`src/rtl/opendap_swd_host_pkg.sv`:
```
// -----------------------------------------------------------------------------
// opendap_swd_host_pkg
// Shared definitions for the SWD host: FSM state encoding, ACK codes,
// request-packet bit positions and parity helpers.
// -----------------------------------------------------------------------------
package opendap_swd_host_pkg;

  // Protocol phases of one command; every state except IDLE and DONE
  // consumes whole SWCLK bit periods.
  typedef enum logic [3:0] {
    ST_IDLE  = 4'd0,
    ST_RAW   = 4'd1,
    ST_REQ   = 4'd2,
    ST_TRN1  = 4'd3,
    ST_ACK   = 4'd4,
    ST_RDATA = 4'd5,
    ST_TRN2  = 4'd6,
    ST_WDATA = 4'd7,
    ST_TAIL  = 4'd8,
    ST_DONE  = 4'd9
  } swd_state_e;

  // ACK codes as assembled LSB-first from the wire.
  localparam logic [2:0] ACK_OK    = 3'b001;
  localparam logic [2:0] ACK_WAIT  = 3'b010;
  localparam logic [2:0] ACK_FAULT = 3'b100;

  // Bit positions inside the 8-bit request, bit 0 goes out first.
  localparam int REQ_START  = 0;
  localparam int REQ_APNDP  = 1;
  localparam int REQ_RNW    = 2;
  localparam int REQ_A2     = 3;
  localparam int REQ_A3     = 4;
  localparam int REQ_PARITY = 5;
  localparam int REQ_STOP   = 6;
  localparam int REQ_PARK   = 7;

  // Even parity over a 32-bit data word.
  function automatic logic parity32(input logic [31:0] data);
    return ^data;
  endfunction

  // Assemble the request byte in wire order.
  function automatic logic [7:0] swd_request(input logic       apndp,
                                             input logic       rnw,
                                             input logic [1:0] addr);
    logic [7:0] req;
    req             = 8'h00;
    req[REQ_START]  = 1'b1;
    req[REQ_APNDP]  = apndp;
    req[REQ_RNW]    = rnw;
    req[REQ_A2]     = addr[0];
    req[REQ_A3]     = addr[1];
    req[REQ_PARITY] = apndp ^ rnw ^ addr[0] ^ addr[1];
    req[REQ_STOP]   = 1'b0;
    req[REQ_PARK]   = 1'b1;
    return req;
  endfunction

endpackage

```
`src/rtl/opendap_swd_host_clkgen.sv`:
```
// -----------------------------------------------------------------------------
// opendap_swd_host_clkgen
// SWCLK divider. Each bit is a low phase followed by a high phase, each
// clkdiv+1 clk cycles long. The divisor is latched on start.
// Ports:
//   clk, rst_n      system clock, synchronous active-low reset
//   start           command accepted: latch clkdiv, begin a low phase
//   en              bit phases running (outside IDLE/DONE)
//   clkdiv          half-bit period minus one
//   fall_stb        last cycle of a high phase (next bit is driven after it)
//   sample_stb      last cycle of a low phase (swdio_i sampled here)
//   rise_stb        cycle after which swclk_o rises (same cycle as sample)
//   swclk_o         registered SWCLK
// -----------------------------------------------------------------------------
module opendap_swd_host_clkgen #(
  parameter int W_DIV = 8
) (
  input  logic             clk,
  input  logic             rst_n,
  input  logic             start,
  input  logic             en,
  input  logic [W_DIV-1:0] clkdiv,
  output logic             fall_stb,
  output logic             sample_stb,
  output logic             rise_stb,
  output logic             swclk_o
);

  logic [W_DIV-1:0] div_r;
  logic [W_DIV-1:0] cnt_r;
  logic             phase_r;   // 0 = low phase, 1 = high phase
  logic             last_s;

  // The counter stops at div_r and restarts, so an all-ones divisor never wraps.
  assign last_s     = (cnt_r == div_r);
  assign sample_stb = en && !phase_r && last_s;
  assign rise_stb   = en && !phase_r && last_s;
  assign fall_stb   = en &&  phase_r && last_s;

  // Half-period counter and SWCLK phase register.
  always_ff @(posedge clk) begin
    if (!rst_n) begin
      div_r   <= '0;
      cnt_r   <= '0;
      phase_r <= 1'b0;
      swclk_o <= 1'b0;
    end else if (start) begin
      div_r   <= clkdiv;
      cnt_r   <= '0;
      phase_r <= 1'b0;
      swclk_o <= 1'b0;
    end else if (en) begin
      if (last_s) begin
        cnt_r   <= '0;
        phase_r <= ~phase_r;
        swclk_o <= ~phase_r;
      end else begin
        cnt_r   <= cnt_r + W_DIV'(1);
      end
    end else begin
      cnt_r   <= '0;
      phase_r <= 1'b0;
      swclk_o <= 1'b0;
    end
  end

endmodule

```
`src/rtl/opendap_swd_host.sv`:
```
// -----------------------------------------------------------------------------
// opendap_swd_host
// SWD initiator: runs one command at a time, either a raw line sequence
// (up to 32 bits, LSB first) or a full SWD transfer (request, turnaround,
// ACK, optional data+parity, turnaround, idle tail), and reports ACK,
// read data and a read-parity error flag.
// Ports:
//   clk, rst_n                 system clock, synchronous active-low reset
//   clkdiv                     half-bit period minus one, latched on accept
//   cmd_valid / cmd_ready      command handshake (ready only in IDLE)
//   cmd_raw, cmd_raw_len       raw sequence select and length-1
//   cmd_apndp, cmd_rnw, cmd_addr   request fields
//   cmd_wdata                  write data or raw bit pattern
//   rsp_valid                  one-cycle completion pulse
//   rsp_ack, rsp_rdata, rsp_parity_err   response, held until next completion
//   swclk_o, swdio_o, swdio_oe, swdio_i  pad-side SWD signals
// -----------------------------------------------------------------------------
module opendap_swd_host
  import opendap_swd_host_pkg::*;
#(
  parameter int W_DIV       = 8,
  parameter int IDLE_CYCLES = 2
) (
  input  logic             clk,
  input  logic             rst_n,
  input  logic [W_DIV-1:0] clkdiv,
  input  logic             cmd_valid,
  output logic             cmd_ready,
  input  logic             cmd_raw,
  input  logic [4:0]       cmd_raw_len,
  input  logic             cmd_apndp,
  input  logic             cmd_rnw,
  input  logic [1:0]       cmd_addr,
  input  logic [31:0]      cmd_wdata,
  output logic             rsp_valid,
  output logic [2:0]       rsp_ack,
  output logic [31:0]      rsp_rdata,
  output logic             rsp_parity_err,
  output logic             swclk_o,
  output logic             swdio_o,
  output logic             swdio_oe,
  input  logic             swdio_i
);

  localparam logic [5:0] TAIL_LAST = (IDLE_CYCLES > 0) ? 6'(IDLE_CYCLES - 1) : 6'd0;
  localparam swd_state_e AFTER_DATA = (IDLE_CYCLES > 0) ? ST_TAIL : ST_DONE;

  swd_state_e  state_r;
  logic [5:0]  bit_cnt_r;
  logic        raw_r;
  logic [4:0]  raw_len_r;
  logic        rnw_r;
  logic [7:0]  req_r;
  logic [31:0] wdata_r;
  logic [2:0]  ack_r;
  logic [31:0] rdata_sh_r;
  logic        rx_par_r;
  logic        cmd_ready_r;
  logic        rsp_valid_r;
  logic        swdio_o_r;
  logic        swdio_oe_r;

  logic        accept_s;
  logic        bits_en_s;
  logic        fall_s;
  logic        sample_s;
  logic        rise_s;
  logic        ack_ok_s;
  logic [5:0]  last_idx_s;
  swd_state_e  after_s;
  swd_state_e  nxt_state_s;
  logic [5:0]  nxt_idx_s;
  logic        drv_o_s;
  logic        drv_oe_s;

  assign accept_s  = (state_r == ST_IDLE) && cmd_valid && cmd_ready_r;
  assign bits_en_s = (state_r != ST_IDLE) && (state_r != ST_DONE);
  assign ack_ok_s  = (ack_r == ACK_OK);

  assign cmd_ready = cmd_ready_r;
  assign rsp_valid = rsp_valid_r;
  assign swdio_o   = swdio_o_r;
  assign swdio_oe  = swdio_oe_r;

  opendap_swd_host_clkgen #(
    .W_DIV (W_DIV)
  ) u_clkgen (
    .clk        (clk),
    .rst_n      (rst_n),
    .start      (accept_s),
    .en         (bits_en_s),
    .clkdiv     (clkdiv),
    .fall_stb   (fall_s),
    .sample_stb (sample_s),
    .rise_stb   (rise_s),
    .swclk_o    (swclk_o)
  );

  // Length of the current phase and the phase that follows it.
  always_comb begin
    last_idx_s = 6'd0;
    after_s    = ST_IDLE;
    case (state_r)
      ST_RAW:   begin last_idx_s = {1'b0, raw_len_r}; after_s = ST_DONE; end
      ST_REQ:   begin last_idx_s = 6'd7;  after_s = ST_TRN1; end
      ST_TRN1:  begin last_idx_s = 6'd0;  after_s = ST_ACK; end
      // ack_r is complete here: the last ACK bit was sampled before this bit's fall.
      ST_ACK:   begin last_idx_s = 6'd2;  after_s = (ack_ok_s && rnw_r) ? ST_RDATA : ST_TRN2; end
      ST_RDATA: begin last_idx_s = 6'd32; after_s = ST_TRN2; end
      ST_TRN2:  begin last_idx_s = 6'd0;  after_s = (ack_ok_s && !rnw_r) ? ST_WDATA : AFTER_DATA; end
      ST_WDATA: begin last_idx_s = 6'd32; after_s = AFTER_DATA; end
      ST_TAIL:  begin last_idx_s = TAIL_LAST; after_s = ST_DONE; end
      default:  begin last_idx_s = 6'd0;  after_s = ST_IDLE; end
    endcase
  end

  // Position of the next bit and the pad values it needs.
  always_comb begin
    if (bit_cnt_r == last_idx_s) begin
      nxt_state_s = after_s;
      nxt_idx_s   = 6'd0;
    end else begin
      nxt_state_s = state_r;
      nxt_idx_s   = bit_cnt_r + 6'd1;
    end
    drv_o_s  = swdio_o_r;
    drv_oe_s = 1'b0;
    case (nxt_state_s)
      ST_RAW:   begin drv_oe_s = 1'b1; drv_o_s = wdata_r[nxt_idx_s[4:0]]; end
      ST_REQ:   begin drv_oe_s = 1'b1; drv_o_s = req_r[nxt_idx_s[2:0]]; end
      ST_WDATA: begin
        drv_oe_s = 1'b1;
        if (nxt_idx_s == 6'd32) begin
          drv_o_s = parity32(wdata_r);
        end else begin
          drv_o_s = wdata_r[nxt_idx_s[4:0]];
        end
      end
      ST_TAIL:  begin drv_oe_s = 1'b1; drv_o_s = 1'b0; end
      // A finished transfer leaves the host driving; a raw sequence keeps its last state.
      ST_DONE:  begin drv_oe_s = raw_r ? swdio_oe_r : 1'b1; drv_o_s = swdio_o_r; end
      default:  begin drv_oe_s = 1'b0; drv_o_s = swdio_o_r; end
    endcase
  end

  // Command FSM: accept, per-bit sequencing, sampling and response capture.
  always_ff @(posedge clk) begin
    if (!rst_n) begin
      state_r        <= ST_IDLE;
      bit_cnt_r      <= 6'd0;
      raw_r          <= 1'b0;
      raw_len_r      <= 5'd0;
      rnw_r          <= 1'b0;
      req_r          <= 8'h00;
      wdata_r        <= 32'h0000_0000;
      ack_r          <= 3'b000;
      rdata_sh_r     <= 32'h0000_0000;
      rx_par_r       <= 1'b0;
      cmd_ready_r    <= 1'b1;
      rsp_valid_r    <= 1'b0;
      rsp_ack        <= 3'b000;
      rsp_rdata      <= 32'h0000_0000;
      rsp_parity_err <= 1'b0;
      swdio_o_r      <= 1'b1;
      swdio_oe_r     <= 1'b0;
    end else begin
      case (state_r)
        ST_IDLE: begin
          rsp_valid_r <= 1'b0;
          if (accept_s) begin
            cmd_ready_r <= 1'b0;
            raw_r       <= cmd_raw;
            raw_len_r   <= cmd_raw_len;
            rnw_r       <= cmd_rnw;
            req_r       <= swd_request(cmd_apndp, cmd_rnw, cmd_addr);
            wdata_r     <= cmd_wdata;
            ack_r       <= 3'b000;
            bit_cnt_r   <= 6'd0;
            state_r     <= cmd_raw ? ST_RAW : ST_REQ;
            swdio_oe_r  <= 1'b1;
            // First request bit is always the start bit (1).
            swdio_o_r   <= cmd_raw ? cmd_wdata[0] : 1'b1;
          end else begin
            state_r     <= ST_IDLE;
          end
        end
        ST_RAW, ST_REQ, ST_TRN1, ST_ACK, ST_RDATA, ST_TRN2, ST_WDATA, ST_TAIL: begin
          if (sample_s && (state_r == ST_ACK)) begin
            ack_r[bit_cnt_r[1:0]] <= swdio_i;
          end else if (sample_s && (state_r == ST_RDATA)) begin
            if (bit_cnt_r == 6'd32) begin
              rx_par_r <= swdio_i;
            end else begin
              rdata_sh_r[bit_cnt_r[4:0]] <= swdio_i;
            end
          end else begin
            rx_par_r <= rx_par_r;
          end
          if (fall_s) begin
            state_r    <= nxt_state_s;
            bit_cnt_r  <= nxt_idx_s;
            swdio_o_r  <= drv_o_s;
            swdio_oe_r <= drv_oe_s;
            if (nxt_state_s == ST_DONE) begin
              rsp_valid_r <= 1'b1;
              rsp_ack     <= raw_r ? 3'b000 : ack_r;
              if (!raw_r && rnw_r && ack_ok_s) begin
                rsp_rdata      <= rdata_sh_r;
                rsp_parity_err <= rx_par_r ^ parity32(rdata_sh_r);
              end else begin
                rsp_parity_err <= 1'b0;
              end
            end
          end
        end
        ST_DONE: begin
          rsp_valid_r <= 1'b0;
          cmd_ready_r <= 1'b1;
          state_r     <= ST_IDLE;
        end
        default: begin
          rsp_valid_r <= 1'b0;
          cmd_ready_r <= 1'b1;
          state_r     <= ST_IDLE;
        end
      endcase
    end
  end

endmodule
```
`config.mk`:
```
export PLATFORM = asap7
export DESIGN_NAME = opendap_swd_host
export DESIGN_NICKNAME = d
export VERILOG_FILES = /design/src/rtl/opendap_swd_host_pkg.sv /design/src/rtl/opendap_swd_host_clkgen.sv /design/src/rtl/opendap_swd_host.sv
export SDC_FILE = /design/constraint.sdc
export NUM_CORES = 1
export LEC_CHECK = 0
export ABC_AREA = 1
export BUFFER_PORTS_ARGS = -buffer_cell BUFx4_ASAP7_75t_R
export CELL_PAD_IN_SITES_DETAIL_PLACEMENT = 1
export CELL_PAD_IN_SITES_GLOBAL_PLACEMENT = 2
export CORE_MARGIN = 1.2
export CORE_UTILIZATION = 42
export CORNER = BC
export CTS_CLUSTER_DIAMETER = 5
export DETAILED_ROUTE_END_ITERATION = 8
export PLACE_DENSITY = 0.85
export SLEW_MARGIN = 25
export SYNTH_ARGS = -nofsm -noshare
export SYNTH_HDL_FRONTEND = slang
export SYNTH_SLANG_ARGS = --single-unit
```
`constraint.sdc`:
```
# times in ps, capacitances in fF
create_clock -name clk -period 540 [get_ports clk]
set_input_delay 0 -clock clk [delete_from_list [all_inputs] [get_ports clk]]
set_output_delay 0 -clock clk [all_outputs]
set_load 3 [all_outputs]
```
==> flow_summary.json, run 1 <==
{
  "crit_slowest_cell": "DFFHQNx1",
  "rsz0062_at_grt": "no",
  "timing.slew.headroom": 0.434,
  "setup_tns_ps": 0,
  "stdcell_count": 1413,
  "grt_max_degree": 133,
  "cp.required_ps": 595,
  "grt_pass1_vias": 9016,
  "holdPathStages": 6,
  "final_cell_mix": "BUFx2 (208), NAND2x1 (148), DFFHQNx1 (147)",
  "synthFlopType": "DFFHQNx1",
  "min_to": "wdata_r[5]$_SDFFE_PN0P_",
  "setup_viol": 0,
  "crit_chain": "NAND2x1 -> NOR2x1 -> NOR2x1 -> NAND2x1 -> NAND2x1 -> NAND2x1 -> NOR2x2 -> AOI21x1 -> BUFx3 -> INVx1 -> OA21x2 -> OAI21x1 -> AOI21x1 -> OAI21x1 -> NAND2x1 -> AOI21x1 -> OAI21x1 -> BUFx2",
  "status": "finished, final reports clean",
  "ir_drop_uv": 2500,
  "timing.rr.start": "state_r[0]$_SDFFE_PN0P_",
  "nets": 1328,
  "r2r_setup_slack_ps": 109,
  "antenna_left": 0,
  "core_area_sq_um": 291,
  "io_buffers": 94,
  "cts_buffers": 17,
  "worst_slew_pin_slew_ps": 181,
  "final.period_utilization": 0.798,
  "post-cts-setup-buffers": 0,
  "p_leak_nw": 103,
  "cts_buffer_depth": 2,
  "ys_async_sr_fraction": 0,
  "dr.pass1.iters": 4,
  "fp.dieW_microns": 19.6,
  "clock-sinks": 147,
  "rows": 63,
  "routedWlPerCell_microns": 2.06,
  "critPathLaunchType": "flop",
  "dpl.hpwl_microns": 1770,
  "placed_area_sq_um": 134,
  "finalCriticalPeriod_ps": 431,
  "die_area_sq_um": 384,
  "hold_class": "in2reg",
  "hold_violations": 0,
  "wl_microns": 2920,
  "netlist-cell-type-count": 34,
  "p_per_area_nw_per_um2": 7470,
  "ys_seq_area_frac": 0.345,
  "cts_tree": "done",
  "drive_above_1_share": 0.486,
  "reg2reg_depth": 18,
  "syn_area_per_cell_sq_um": 0.125,
  "clk_pin_slew_ps": 15,
  "vias_per_cell": 6.47,
  "io_pins": 95,
  "fp.dieH_microns": 19.6,
  "path_class": "reg2reg",
  "root_buffer": "BUFx4",
  "cap_violations": 0,
  "synthesis.nets": 1049,
  "endpoint_kind": "flop",
  "fmax_mhz": 2320,
  "cts_htree_levels": 4,
  "final_core_util": 0.535,
  "area_growth_pct": 25.4,
  "min_from": "cmd_wdata[5]",
  "critPathMaxStageDelay_ps": 64,
  "synth_area_sq_um": 124,
  "clock_latency_ps": 64,
  "final_area_sq_um": 156,
  "reg2reg_to": "swdio_o$_SDFFE_PN1P_",
  "synth_warnings": 1,
  "drc": 0,
  "grt_pass1_wl_microns": 4650,
  "grt_usage": 0.0933,
  "synthCells": 995,
  "drtIter0Drc": 187,
  "grt_overflow_total": 0,
  "cp.arrival_ps": 486,
  "clock_skew_ps": 4.68,
  "antenna_cells": 0,
  "vias": 9140,
  "crit_top_cell": "NAND2x1",
  "whs_ps": 2.95,
  "mostFrequentLayoutCell": "BUFx2",
  "cp_max_fo": 28,
  "gp_congestion": 0.543,
  "placed_cells": 1172,
  "start_util": 0.427,
  "synth_seq_cells": 147,
  "slew_viol_final": 0
}
-- cells by family (layout without fill, tap and decap cells) --
group           after synthesis  after routing  synth area share
xor+xnor                     82             82             0.106
flops                       147            147             0.345
simple gates                340            340             0.252
compound gates              251            251             0.220
buf+inv                     175            467            0.0780
-- routing by layer --
| metal | global-route usage | vias to the layer above | wire length [microns] |
|---|---|---|---|
| M6 | 0 | 0 | 0 |
| M2 | 0.211 | 4989 | 1200 |
| M4 | 0.0207 | 56 | 156 |
| M7 | 0 | - | 0 |
| M5 | 0.0209 | 0 | 65 |
| M3 | 0.198 | 335 | 1490 |
| M1 | - | 3760 | - |
-- worst max-delay path: cells and delay by family, from the launching register on --
family | cells | cell delay [ps]
flip-flops | 1 | 64
buffers and inverters | 3 | 106
AO/OA/AOI/OAI | 7 | 94
AND/OR/NAND/NOR | 8 | 137
-- per-stage QoR --
| step | power (W) | setup slack (ps) |
|---|---|---|
| finish | 0.00116 | 109 |
| CTS | 0.00116 | 118 |
| detailed placement | 0.000705 | 115 |
| global route | 0.00120 | 91.1 |
| global placement | 0.000704 | 120 |
| floorplan | 0.000672 | 190 |
-- worst max path at each step --
stage	to	cells after the start	start	slack [ps]
after floorplan	rsp_rdata[11]$_SDFFE_PN0P_	17	state_r[3]$_SDFFE_PN0P_	190
after global placement	rsp_rdata[23]$_SDFFE_PN0P_	17	state_r[0]$_SDFFE_PN0P_	120
after detailed placement	rsp_rdata[7]$_SDFFE_PN0P_	17	state_r[0]$_SDFFE_PN0P_	115
after CTS	rsp_rdata[6]$_SDFFE_PN0P_	17	state_r[0]$_SDFFE_PN0P_	118
after global routing	rsp_rdata[3]$_SDFFE_PN0P_	17	state_r[0]$_SDFFE_PN0P_	91
final	swdio_o$_SDFFE_PN1P_	18	state_r[0]$_SDFFE_PN0P_	109
-- where the power goes --
| group | total (W) | switching (W) | internal (W) |
|---|---|---|---|
| clock network | 0.000430 | 0.000208 | 0.000222 |
| registers | 0.000450 | 0.0000158 | 0.000435 |
| logic | 0.000284 | 0.000121 | 0.000163 |
| total | 0.00116 | 0.000345 | 0.000820 |
-- cell usage after synthesis (3+ instances only) --
master	n	area [sq um]
BUFx3	3	0.262
AO21x1	29	2.54
XNOR2x2	4	0.642
AOI211x1	3	0.525
INVx1	123	5.38
BUFx2	37	2.70
AND2x2	26	2.27
BUFx6f	6	0.875
AND3x1	34	2.97
NAND3x1	5	0.802
NOR2x2	6	0.875
NAND2x1	148	12.9
OAI21x1	23	2.68
OR4x1	5	0.510
XOR2x2	78	12.5
NAND2x2	7	1.02
DFFHQNx1	147	42.9
OA21x2	99	10.1
OA211x2	58	6.77
AOI21x1	34	3.97
NOR2x1	100	8.75
NOR3x1	4	0.642
-- flip-flops by register name, summed over array words and instances (netlist names), 4 cells and up --
name and count:
u_clkgen.div_r 8, raw_len_r 5, req_r 6, rsp_rdata 32
rdata_sh_r 32, state_r 4, u_clkgen.cnt_r 8, wdata_r 32
bit_cnt_r 6
-- layout make-up --
cell class,instances,area [sq um]
Tap cell,126,3.67
Timing Repair Buffer,307,25.4
Clock buffer,18,3.81
Multi-Input combinational cell,673,71.7
Inverter,128,5.76
Fill cell,2077,135
Sequential cell,147,42.9
Clock inverter,14,2.60
-- what timing repair did --
| action | in CTS | in global routing |
|---|---|---|
| gates resized for setup | 0 | 0 |
| hold buffers | 207 | 1 |
| hold endpoints to repair | 90 | 5 |
(Power assumes the default switching activity.)
==> inputs of run 2 (changes only) <==
CORE_UTILIZATION = 39   (was 42)
PLACE_DENSITY = 0.8   (was 0.85)
clock period = 420 ps   (was 540 ps; I/O delays follow)
==> run 2 against run 1 <==
Routed wire length grew 1.1%. Final cell count up 0.85%. Maximum frequency up 7.8%. Count of clock-buffer cells in the layout grew 5. Global-route usage is 0.56 points lower. Non-clock buffer count up 8. Clock power increased by 34%. Total power increased by 31%. Hold slack improved by 0.26 ps. Via count rose by 1.4%. Core utilization shrank 3.3 points. Critical path type unchanged. Largest power group unchanged.
==> flow_summary.json, run 2 (synthesis results as in run 1) <==
{
  "critPathMaxStageDelay_ps": 67,
  "wl_m2_microns": 1220,
  "cts_htree_levels": 4,
  "ir_drop_uv": 3830,
  "mostFrequentLayoutCell": "BUFx2",
  "p_per_area_nw_per_um2": 9760,
  "antenna_cells": 0,
  "gp_congestion": 0.548,
  "grt_pass1_vias": 9013,
  "vias_per_cell": 6.50,
  "cts_tree": "done",
  "nets": 1336,
  "hold_class": "in2reg",
  "cp_max_fo": 34,
  "critPathLaunchType": "flop",
  "min_from": "cmd_wdata[13]",
  "post-cts-setup-buffers": 0,
  "status": "finished, final reports clean",
  "die_area_sq_um": 410,
  "crit_chain": "INVx5 -> NAND2x2 -> NOR2x2 -> NAND2x1 -> NAND2x1 -> XOR2x2 -> NOR2x2 -> NAND2x2 -> NAND2x1 -> NAND2x1 -> INVx1 -> AND4x2 -> NAND2x2 -> NOR2x2 -> BUFx24 -> NOR2x1 -> OA21x2",
  "timing.slew.headroom": 0.424,
  "drive_above_1_share": 0.489,
  "clock_skew_ps": 5.68,
  "antenna_left": 0,
  "endpoint_kind": "flop",
  "routedWlPerCell_microns": 2.07,
  "area_growth_pct": 26.1,
  "fin_ws_ps": 20.2,
  "holdPathStages": 6,
  "cts_buffers": 17,
  "fmax_mhz": 2500,
  "io_buffers": 94,
  "rows": 65,
  "placed_cells": 1184,
  "drc": 0,
  "cp.arrival_ps": 454,
  "start_util": 0.399,
  "setup_viol": 0,
  "cap_violations": 0,
  "reg2reg_to": "rsp_rdata[5]$_SDFFE_PN0P_",
  "root_buffer": "BUFx4",
  "setup_tns_ps": 0,
  "final_cell_mix": "BUFx2 (210), NAND2x1 (148), DFFHQNx1 (147)",
  "whs_ps": 3.20,
  "fp.dieW_microns": 20.3,
  "fp.dieH_microns": 20.3,
  "clock_latency_ps": 65,
  "wl_microns": 2950,
  "crit_top_cell": "NAND2x1",
  "io_pins": 95,
  "final.period_utilization": 0.952,
  "min_to": "wdata_r[13]$_SDFFE_PN0P_",
  "worst_slew_pin_slew_ps": 184,
  "path_class": "reg2reg",
  "cp.required_ps": 475,
  "stdcell_count": 1425,
  "top_regs": "rdata_sh_r (32), rsp_rdata (32), wdata_r (32)",
  "grt_overflow_total": 0,
  "dp_slack_ps": 23.8,
  "cts_buffer_depth": 2,
  "grt_usage": 0.0877,
  "rsz0062_at_grt": "no",
  "m4_wirelength_microns": 161,
  "slew_viol_final": 0,
  "dr.pass1.iters": 3,
  "r2r_setup_slack_ps": 20,
  "reg2reg_depth": 17,
  "core_area_sq_um": 312,
  "p_leak_nw": 105,
  "drtIter0Drc": 95,
  "dpl.hpwl_microns": 1830,
  "wl_m3_microns": 1500,
  "finalCriticalPeriod_ps": 400,
  "clk_pin_slew_ps": 14,
  "clock-sinks": 147,
  "grt_pass1_wl_microns": 4590,
  "vias": 9264,
  "crit_slowest_cell": "DFFHQNx1",
  "grt_max_degree": 77,
  "timing.rr.start": "state_r[0]$_SDFFE_PN0P_",
  "hold_violations": 0
}
-- run 2: area by class of cell --
type / count / area (sq um)
multi-input combinational: 673 / 71.7
fill: 2147 / 155
clock inverter: 9 / 1.39
clock buffer: 23 / 4.78
timing repair buffer: 315 / 26.4
inverter: 128 / 5.76
sequential: 147 / 42.9
tap: 130 / 3.79
-- run 2: report_power, final --
group / internal, W / total (W) / switching [W]
Combinational: 0.000211 / 0.000371 / 0.000161
Clock: 0.000336 / 0.000578 / 0.000242
Sequential: 0.000559 / 0.000580 / 0.0000202
Total: 0.00111 / 0.00153 / 0.000423
-- run 2: timing repair --
item                      CTS  global route
hold buffers              206             3
hold endpoints to repair   91             3
gates resized for setup     0             0
-- run 2: worst max path at each step --
stage	startpoint	end	slack [ps]
6_report	state_r[0]$_SDFFE_PN0P_	rsp_rdata[5]$_SDFFE_PN0P_	20
2_1_floorplan	state_r[3]$_SDFFE_PN0P_	rsp_rdata[11]$_SDFFE_PN0P_	70
3_5_place_dp	state_r[0]$_SDFFE_PN0P_	rsp_rdata[5]$_SDFFE_PN0P_	24
5_1_grt	state_r[0]$_SDFFE_PN0P_	rsp_rdata[5]$_SDFFE_PN0P_	3
3_3_place_gp	state_r[0]$_SDFFE_PN0P_	rsp_rdata[26]$_SDFFE_PN0P_	29
4_1_cts	state_r[0]$_SDFFE_PN0P_	rsp_rdata[5]$_SDFFE_PN0P_	26
-- run 2: stage by stage --
| step | utilization | total power [W] | cell area [sq um] |
|---|---|---|---|
| after floorplan | - | 0.000864 | 124 |
| after global placement | 0.434 | 0.000908 | 135 |
| after detailed placement | 0.434 | 0.000909 | 135 |
| after CTS | 0.502 | 0.00153 | 157 |
| after global routing | 0.503 | 0.00157 | 157 |
| final | 0.503 | 0.00153 | 157 |
-- run 2: critical path, delay by kind of cell (launching register included) --
family,cells,cell delay [ps]
buffers and inverters,3,59
AND/OR/NAND/NOR,12,191
AO/OA/AOI/OAI,1,18
flip-flops,1,67
XOR/XNOR,1,27
-- run 2: per-layer routing --
| layer | track usage | share of wire | vias to the layer above |
|---|---|---|---|
| M7 | 0 | 0 | - |
| M6 | 0 | 0 | 0 |
| M5 | 0.0190 | 0.022 | 0 |
| M2 | 0.194 | 0.41 | 5117 |
| M4 | 0.0248 | 0.055 | 62 |
| M3 | 0.186 | 0.51 | 309 |
| M1 | - | - | 3776 |
==> inputs of run 3 (changes only) <==
CORE_ASPECT_RATIO = 1.25   (was unset)
==> run 3 against run 2 <==
Die area is 0.13% higher. Total power is 3.1% lower. Clock skew is 0.67 ps lower. First-iteration DRC count is 52% higher. Setup slack worse by 1.4 ps. Critical endpoint is now rsp_rdata[3]$_SDFFE_PN0P_.
==> flow_summary.json, run 3 (synthesis results as in run 1) <==
{
  "die_area_sq_um": 411,
  "min_to": "raw_len_r[0]$_SDFFE_PN0P_",
  "cts_buffer_depth": 2,
  "final_cell_mix": "BUFx2 (230), NAND2x1 (148), DFFHQNx1 (147)",
  "holdPathStages": 6,
  "start_util": 0.397,
  "dp_slack_ps": 21.1,
  "cts_htree_levels": 4,
  "mostFrequentLayoutCell": "BUFx2",
  "clock-sinks": 147,
  "grt_usage": 0.0861,
  "cts_buffers": 17,
  "min_from": "cmd_raw_len[0]",
  "timing.rr.start": "state_r[0]$_SDFFE_PN0P_",
  "dpl.hpwl_microns": 1860,
  "cap_violations": 0,
  "fin_ws_ps": 18.7,
  "timing.slew.headroom": 0.438,
  "slew_viol_final": 0,
  "hold_class": "in2reg",
  "final.period_utilization": 0.955,
  "cp.arrival_ps": 455,
  "rows": 73,
  "clk_pin_slew_ps": 13,
  "vias_per_cell": 6.27,
  "grt_overflow_total": 0,
  "drive_above_1_share": 0.495,
  "path_class": "reg2reg",
  "grt_max_degree": 101,
  "nets": 1354,
  "critPathLaunchType": "flop",
  "fp.dieH_microns": 22.4,
  "clock_latency_ps": 65,
  "drc": 0,
  "grt_pass1_vias": 9340,
  "antenna_left": 0,
  "core_area_sq_um": 313,
  "dr.pass1.iters": 4,
  "p_per_area_nw_per_um2": 9430,
  "grt_pass1_wl_microns": 4640,
  "gp_congestion": 0.551,
  "area_growth_pct": 26.4,
  "io_buffers": 94,
  "setup_tns_ps": 0,
  "r2r_setup_slack_ps": 19,
  "reg2reg_to": "rsp_rdata[3]$_SDFFE_PN0P_",
  "reg2reg_depth": 17,
  "finalCriticalPeriod_ps": 401,
  "cts-resized-gates": 0,
  "clock_skew_ps": 5.01,
  "fill_cells": 2188,
  "status": "finished, final reports clean",
  "ir_drop_uv": 3140,
  "endpoint_kind": "flop",
  "top_regs": "rdata_sh_r (32), rsp_rdata (32), wdata_r (32)",
  "antenna_cells": 0,
  "fp.dieW_microns": 18.4,
  "drtIter0Drc": 144,
  "cp.required_ps": 474,
  "cp_max_fo": 30,
  "worst_slew_pin_slew_ps": 180,
  "p_leak_nw": 104,
  "root_buffer": "BUFx4",
  "vias": 9139,
  "io_pins": 95,
  "hold_violations": 0,
  "fmax_mhz": 2490,
  "setup_viol": 0,
  "rsz0062_at_grt": "no",
  "total_power_w": 0.00148,
  "cts_tree": "done",
  "wl_microns": 2860,
  "routedWlPerCell_microns": 1.96
}
[run 3: per-stage QoR]
step | instance area (sq um) | utilization | instances | hold slack (ps)
3_5_place_dp | 135 | 0.433 | 1200 | 22.6
3_3_place_gp | 135 | 0.433 | 1200 | 22.5
5_1_grt | 157 | 0.502 | 1458 | 0.604
2_1_floorplan | 124 | - | 995 | 5.57
4_1_cts | 157 | 0.502 | 1457 | 0.0900
6_report | 157 | 0.502 | 1458 | 3.52
[run 3: how the worst max path moves through the flow]
stage | from | to | slack [ps] | cells after the start
global placement | state_r[0]$_SDFFE_PN0P_ | rsp_rdata[1]$_SDFFE_PN0P_ | 27 | 17
CTS | state_r[0]$_SDFFE_PN0P_ | rsp_rdata[21]$_SDFFE_PN0P_ | 25 | 18
floorplan | state_r[3]$_SDFFE_PN0P_ | rsp_rdata[11]$_SDFFE_PN0P_ | 70 | 17
global route | state_r[0]$_SDFFE_PN0P_ | rsp_rdata[6]$_SDFFE_PN0P_ | 3 | 17
detailed placement | state_r[0]$_SDFFE_PN0P_ | rsp_rdata[6]$_SDFFE_PN0P_ | 21 | 17
finish | state_r[0]$_SDFFE_PN0P_ | rsp_rdata[3]$_SDFFE_PN0P_ | 19 | 17
[run 3: repair_timing]
item | CTS | global route
setup buffers | 0 | 0
hold buffers | 226 | 1
endpoints found under the setup margin | 0 | 0
hold endpoints to repair | 90 | 4
[run 3: final cells by class]
type                            instances  area, sq um  share of cell area
Clock buffer                           26         4.75              0.0302
Clock inverter                          5        0.452             0.00288
Inverter                              128         5.76              0.0367
Multi-Input combinational cell        673         71.7               0.457
Sequential cell                       147         42.9               0.273
Tap cell                              146         4.26              0.0271
Timing Repair Buffer                  333         27.3               0.174
[run 3: critical path: stages, from the launching register on]
cell      delay [ps]
DFFHQNx1          63
NAND2x1           35
NOR2x1            21
NOR2x1            17
NAND2x1            9
NAND2x1           14
NAND2x1           13
NOR2x2            14
NAND2x2           20
NAND2x1           15
NAND2x1           13
INVx1             16
AND4x2            34
NAND2x2           11
NOR2x2            12
INVx3             25
NOR2x1            15
OA21x2            19
[run 3: layer usage]
metal,track usage,up-vias,wire [microns]
M7,0,-,0
M6,0,0,0
M5,0.0201,0,63
M4,0.0216,57,125
M3,0.194,268,1550
M2,0.178,5003,1120
M1,-,3811,-
[run 3: report_power, final]
| group | total [W] | leakage (nW) | internal, W | switching (W) |
|---|---|---|---|---|
| sequential | 0.000580 | 24.0 | 0.000560 | 0.0000203 |
| combinational | 0.000367 | 75.7 | 0.000212 | 0.000155 |
| clock | 0.000534 | 4.77 | 0.000317 | 0.000217 |
